File: src/rtl/gf_sbox_engine.sv
// GF(2^m) multiplicative-inverse engine with optional AES forward/inverse S-box affine stages.
// Inverse is a^(2^m-2), computed by square-and-multiply over m clock cycles.
module gf_sbox_engine #(
  parameter int unsigned    WIDTH = 8,
  parameter logic [WIDTH:0] POLY  = 9'h11B
) (
  input  logic             clk,
  input  logic             rst_n,
  input  logic             in_valid,
  output logic             in_ready,
  input  logic [WIDTH-1:0] in_data,
  input  logic [1:0]       in_mode,
  output logic             out_valid,
  input  logic             out_ready,
  output logic [WIDTH-1:0] out_data,
  output logic             busy
);

  localparam int unsigned     CntW     = $clog2(WIDTH);
  localparam logic [CntW-1:0] LastStep = CntW'(WIDTH - 1);
  localparam logic [WIDTH-1:0] One     = {{(WIDTH-1){1'b0}}, 1'b1};

  typedef enum logic [1:0] {StIdle, StCalc, StDone} state_e;

  state_e           state_q, state_d;
  logic [CntW-1:0]  cnt_q, cnt_d;
  logic [WIDTH-1:0] r_q, r_d;
  logic [WIDTH-1:0] a_q, a_d;
  logic [1:0]       mode_q, mode_d;
  logic [WIDTH-1:0] out_data_q, out_data_d;
  logic             out_valid_q, out_valid_d;

  logic             accept;
  logic [WIDTH-1:0] r_sq;
  logic [WIDTH-1:0] cap_operand;
  logic [WIDTH-1:0] fin_result;

  // Carry-less product followed by full reduction modulo POLY.
  function automatic logic [WIDTH-1:0] gf_mul(input logic [WIDTH-1:0] x,
                                              input logic [WIDTH-1:0] y);
    logic [2*WIDTH-2:0] p;
    p = '0;
    for (int i = 0; i < int'(WIDTH); i++) begin
      if (y[i]) p = p ^ ({{(WIDTH-1){1'b0}}, x} << i);
    end
    for (int i = int'(2*WIDTH-2); i >= int'(WIDTH); i--) begin
      if (p[i]) p = p ^ ({{(WIDTH-2){1'b0}}, POLY} << (i - int'(WIDTH)));
    end
    return p[WIDTH-1:0];
  endfunction

  // AES affine: x ^ rotl1 ^ rotl2 ^ rotl3 ^ rotl4 ^ 0x63.
  function automatic logic [7:0] fwd_affine(input logic [7:0] x);
    return x ^ {x[6:0], x[7]} ^ {x[5:0], x[7:6]} ^ {x[4:0], x[7:5]} ^ {x[3:0], x[7:4]} ^ 8'h63;
  endfunction

  // Inverse AES affine: rotl1 ^ rotl3 ^ rotl6 ^ 0x05.
  function automatic logic [7:0] inv_affine(input logic [7:0] x);
    return {x[6:0], x[7]} ^ {x[4:0], x[7:5]} ^ {x[1:0], x[7:2]} ^ 8'h05;
  endfunction

  // Affine stages exist only for the AES field; other widths always do a raw inverse.
  if (WIDTH == 8) begin : g_affine
    assign cap_operand = (in_mode == 2'b10) ? inv_affine(in_data) : in_data;
    assign fin_result  = (mode_q == 2'b01) ? fwd_affine(r_sq) : r_sq;
  end else begin : g_raw
    assign cap_operand = in_data;
    assign fin_result  = r_sq;
  end

  assign r_sq      = gf_mul(r_q, r_q);
  // Gated by rst_n so no operand is taken while reset is held.
  assign in_ready  = rst_n && ((state_q == StIdle) || ((state_q == StDone) && out_ready));
  assign accept    = in_valid && in_ready;
  assign busy      = (state_q == StCalc);
  assign out_valid = out_valid_q;
  assign out_data  = out_data_q;

  // Next-state logic: capture, square-and-multiply steps, result hand-off.
  always_comb begin
    state_d     = state_q;
    cnt_d       = cnt_q;
    r_d         = r_q;
    a_d         = a_q;
    mode_d      = mode_q;
    out_data_d  = out_data_q;
    out_valid_d = out_valid_q;
    unique case (state_q)
      StIdle: begin
        if (accept) begin
          a_d     = cap_operand;
          mode_d  = in_mode;
          r_d     = One;
          cnt_d   = '0;
          state_d = StCalc;
        end
      end
      StCalc: begin
        if (cnt_q == LastStep) begin
          out_data_d  = fin_result;
          out_valid_d = 1'b1;
          state_d     = StDone;
        end else begin
          r_d   = gf_mul(r_sq, a_q);
          cnt_d = cnt_q + CntW'(1);
        end
      end
      StDone: begin
        if (out_ready) begin
          out_valid_d = 1'b0;
          state_d     = StIdle;
          if (accept) begin
            a_d     = cap_operand;
            mode_d  = in_mode;
            r_d     = One;
            cnt_d   = '0;
            state_d = StCalc;
          end
        end
      end
      default: state_d = StIdle;
    endcase
  end

  // State registers with asynchronous active-low reset.
  always_ff @(posedge clk or negedge rst_n) begin
    if (!rst_n) begin
      state_q     <= StIdle;
      cnt_q       <= '0;
      r_q         <= One;
      a_q         <= '0;
      mode_q      <= 2'b00;
      out_data_q  <= '0;
      out_valid_q <= 1'b0;
    end else begin
      state_q     <= state_d;
      cnt_q       <= cnt_d;
      r_q         <= r_d;
      a_q         <= a_d;
      mode_q      <= mode_d;
      out_data_q  <= out_data_d;
      out_valid_q <= out_valid_d;
    end
  end

endmodule
File: config.mk
export PLATFORM = asap7
export DESIGN_NAME = gf_sbox_engine
export DESIGN_NICKNAME = d
export VERILOG_FILES = /design/src/rtl/gf_sbox_engine.sv
export SDC_FILE = /design/constraint.sdc
export NUM_CORES = 1
export LEC_CHECK = 0
export ABC_AREA = 1
export BUFFER_PORTS_ARGS = -buffer_cell BUFx2_ASAP7_75t_R
export CORE_MARGIN = 3
export CORE_UTILIZATION = 35
export CORNER = TC
export CTS_CLUSTER_DIAMETER = 8
export CTS_CLUSTER_SIZE = 30
export DETAILED_ROUTE_END_ITERATION = 7
export PLACE_DENSITY_LB_ADDON = 0.2
export SYNTH_ARGS = -nofsm -noshare
export SYNTH_HDL_FRONTEND = slang
export SYNTH_SLANG_ARGS = --single-unit
File: constraint.sdc
# times in ps, capacitances in fF
create_clock -name clk -period 369 [get_ports clk]
set_clock_uncertainty 10 [all_clocks]
set_input_delay 0 -clock clk [delete_from_list [all_inputs] [get_ports clk]]
set_output_delay 0 -clock clk [all_outputs]
set_load 1 [all_outputs]
==> impl_metrics.json <==
{
  "status": "finished with violations",
  "violations": "negative setup slack",
  "yosysWarnings": 1,
  "drive_above_1_share_pct": 49.3,
  "area_growth_pct": 31.7,
  "ys_types": 30,
  "async_flop_share_pct": 100,
  "slowest_delay_ps": 69,
  "grt_max_degree": 21,
  "antenna_left": 0,
  "num_io_pins": 25,
  "max_freq_mhz": 2540,
  "drt_pass1_iterations": 4,
  "path_cells": "XOR2x2 -> BUFx3 -> XOR2x2 -> NOR2x2 -> XNOR2x1 -> XNOR2x2 -> AOI21x1 -> NOR2x2 -> OA21x2 -> AOI22x1",
  "clockBufferDepth": 2,
  "syn_avg_cell_area_um2": 0.126,
  "dr_wl_m4_um": 87,
  "wl_m2_um": 542,
  "netlist_instances": 453,
  "finalCriticalPeriod_ps": 393,
  "dp_hpwl_um": 1110,
  "arrival_ps": 419,
  "synth_seq_cells": 32,
  "timing.critical_path.buf_inv": 1,
  "placed_cell_area_um2": 68.6,
  "required_ps": 395,
  "worstMarginPinSlew_ps": 131,
  "start_kind": "register",
  "clock-sinks": 32,
  "worst_path_max_delay_cell": "DFFASRHQNx1",
  "dp_slack_ps": -23.8,
  "m3_usage_pct": 10.0,
  "grt_pass1_vias": 4245,
  "finalMaxSlewViolations": 0,
  "port_buffers": 24,
  "yosysSeqAreaShare_pct": 21.3,
  "vias": 4385,
  "tritoncts": "built",
  "rsz0062_at_grt": "yes",
  "fp.dieH_um": 18.8,
  "rows": 46,
  "final_cell_mix": "75 x BUFx3, 71 x XOR2x2, 62 x BUFx2, 54 x NAND2x1, 42 x INVx1",
  "synth_ff_type": "DFFASRHQNx1",
  "cts_root_buf": "BUFx4",
  "finalWorstSetupSlack_ps": -24.3,
  "grt-ovfl-total": 0,
  "first_iter_violations": 22,
  "path_class": "reg2reg",
  "maxCapViolations": 0,
  "fin_util_pct": 47.6,
  "path_delay_family": "XOR/XNOR gates",
  "design_area_um2": 75.1,
  "use_m4_pct": 1.31,
  "finalNetCount": 644,
  "htreeDepth": 2,
  "clk_pin_slew_ps": 23,
  "fin_crit_sh_pct": 107,
  "initial_core_util_pct": 36.2,
  "wl_per_cell_um": 1.86,
  "diodes": 0,
  "path_max_fanout": 7,
  "die_width_um": 18.8,
  "relSlewSlack_pct": 59.2,
  "grt_usage_pct": 4.71,
  "dr_wl_m3_um": 682,
  "routed_wl_um": 1350,
  "layout.cells.most_common": "BUFx3",
  "netlist_area_um2": 57.0,
  "numCtsBuffers": 5,
  "drc": 0,
  "gp_congestion": 0.589,
  "finalHoldViolCount": 0,
  "viasPerCell": 6.07,
  "core-area_um2": 158,
  "finalSetupViolCount": 9,
  "grt_use_m2_pct": 10.2,
  "worstSkewPairLatency_ps": 56,
  "hold_path_class": "in2reg",
  "grt_busiest_layer": "M2",
  "grt_first_pass_wirelength_um": 2110,
  "critPathCaptureType": "register",
  "setup_tns_ps": -141,
  "dieArea_um2": 352
}
## cells in the mapped netlist, types with 5 or more instances
| master | count | share of area, % |
|---|---|---|
| AND2x2 | 25 | 3.8 |
| AND3x1 | 6 | 0.92 |
| AO21x1 | 29 | 4.5 |
| AOI21x1 | 33 | 6.8 |
| BUFx2 | 7 | 0.90 |
| DFFASRHQNx1 | 32 | 21 |
| INVx1 | 48 | 3.7 |
| NAND2x1 | 61 | 9.4 |
| NAND3x1 | 5 | 1.4 |
| NOR2x1 | 36 | 5.5 |
| OA21x2 | 11 | 2.0 |
| OA22x2 | 6 | 1.5 |
| OAI21x1 | 37 | 7.6 |
| OR3x1 | 5 | 0.77 |
| XNOR2x2 | 16 | 4.5 |
| XOR2x2 | 71 | 20 |
## metrics by stage
step,hold WS [ps],instances
after detailed placement,17.0,662
after floorplan,-36.7,484
after CTS,0.00114,716
after global routing,2.98,723
final,1.82,723
after global placement,16.7,662
## cell families after synthesis
family / Yosys count / share of synthesized area (%)
compound gates: 125 / 24.6
xor+xnor: 91 / 25.7
buf+inv: 64 / 6.01
flops: 32 / 21.3
other cells: 1 / 0.0767
simple gates: 140 / 22.4
## final timing paths
path	cells past startpoint	from	slack, ps	to
worst min-delay path	5	in_mode[1]	2	mode_q[1]
min in group asynchronous	5	rst_n	2	out_valid
max in group asynchronous	6	rst_n	273	r_q[2]
worst max register to register	10	r_q[6]	-24	r_q[0]
worst min register to register	1	out_valid	47	out_valid
worst max-delay path	10	r_q[6]	-24	r_q[0]
## area by class of cell
type / instances / area (um^2)
clock buffers: 7 / 0.758
clock inverters: 1 / 0.0875
fillers: 858 / 82.5
inverters: 51 / 2.38
multi-input cells: 356 / 42.3
flip-flops and latches: 32 / 12.1
well taps: 92 / 2.68
tie cells: 32 / 1.40
repair buffers: 152 / 13.3
## repair_timing
action,4_1_cts,5_1_grt
setup buffers,10,7
pin swaps,27,23
resized for setup,16,17
hold endpoints to repair,46,1
hold buffers,36,1
endpoints found under the setup margin,9,11
## per-layer routing
| metal | vias to the layer above | share of wire [%] |
|---|---|---|
| M7 | - | 0 |
| M4 | 21 | 6.5 |
| M2 | 2467 | 40 |
| M1 | 1768 | - |
| M3 | 129 | 51 |
| M5 | 0 | 2.5 |
| M6 | 0 | 0 |
## sequential cells by signal (all words and copies together) (netlist names)
signal	cells
a_q	8
cnt_q	3
mode_q	2
out_data	8
out_valid	1
r_q	8
state_q	2
## tightest hold or removal path, delay by kind of cell
family / cells / cell delay, ps
buffers and inverters: 3 / 52
and+or+nand+nor: 1 / 16
AOI/OAI and AO/OA: 1 / 17
Power is left out: the tool's default activity adds up to more than one toggle a clock period on the data nets, which glitch-free logic cannot reach.
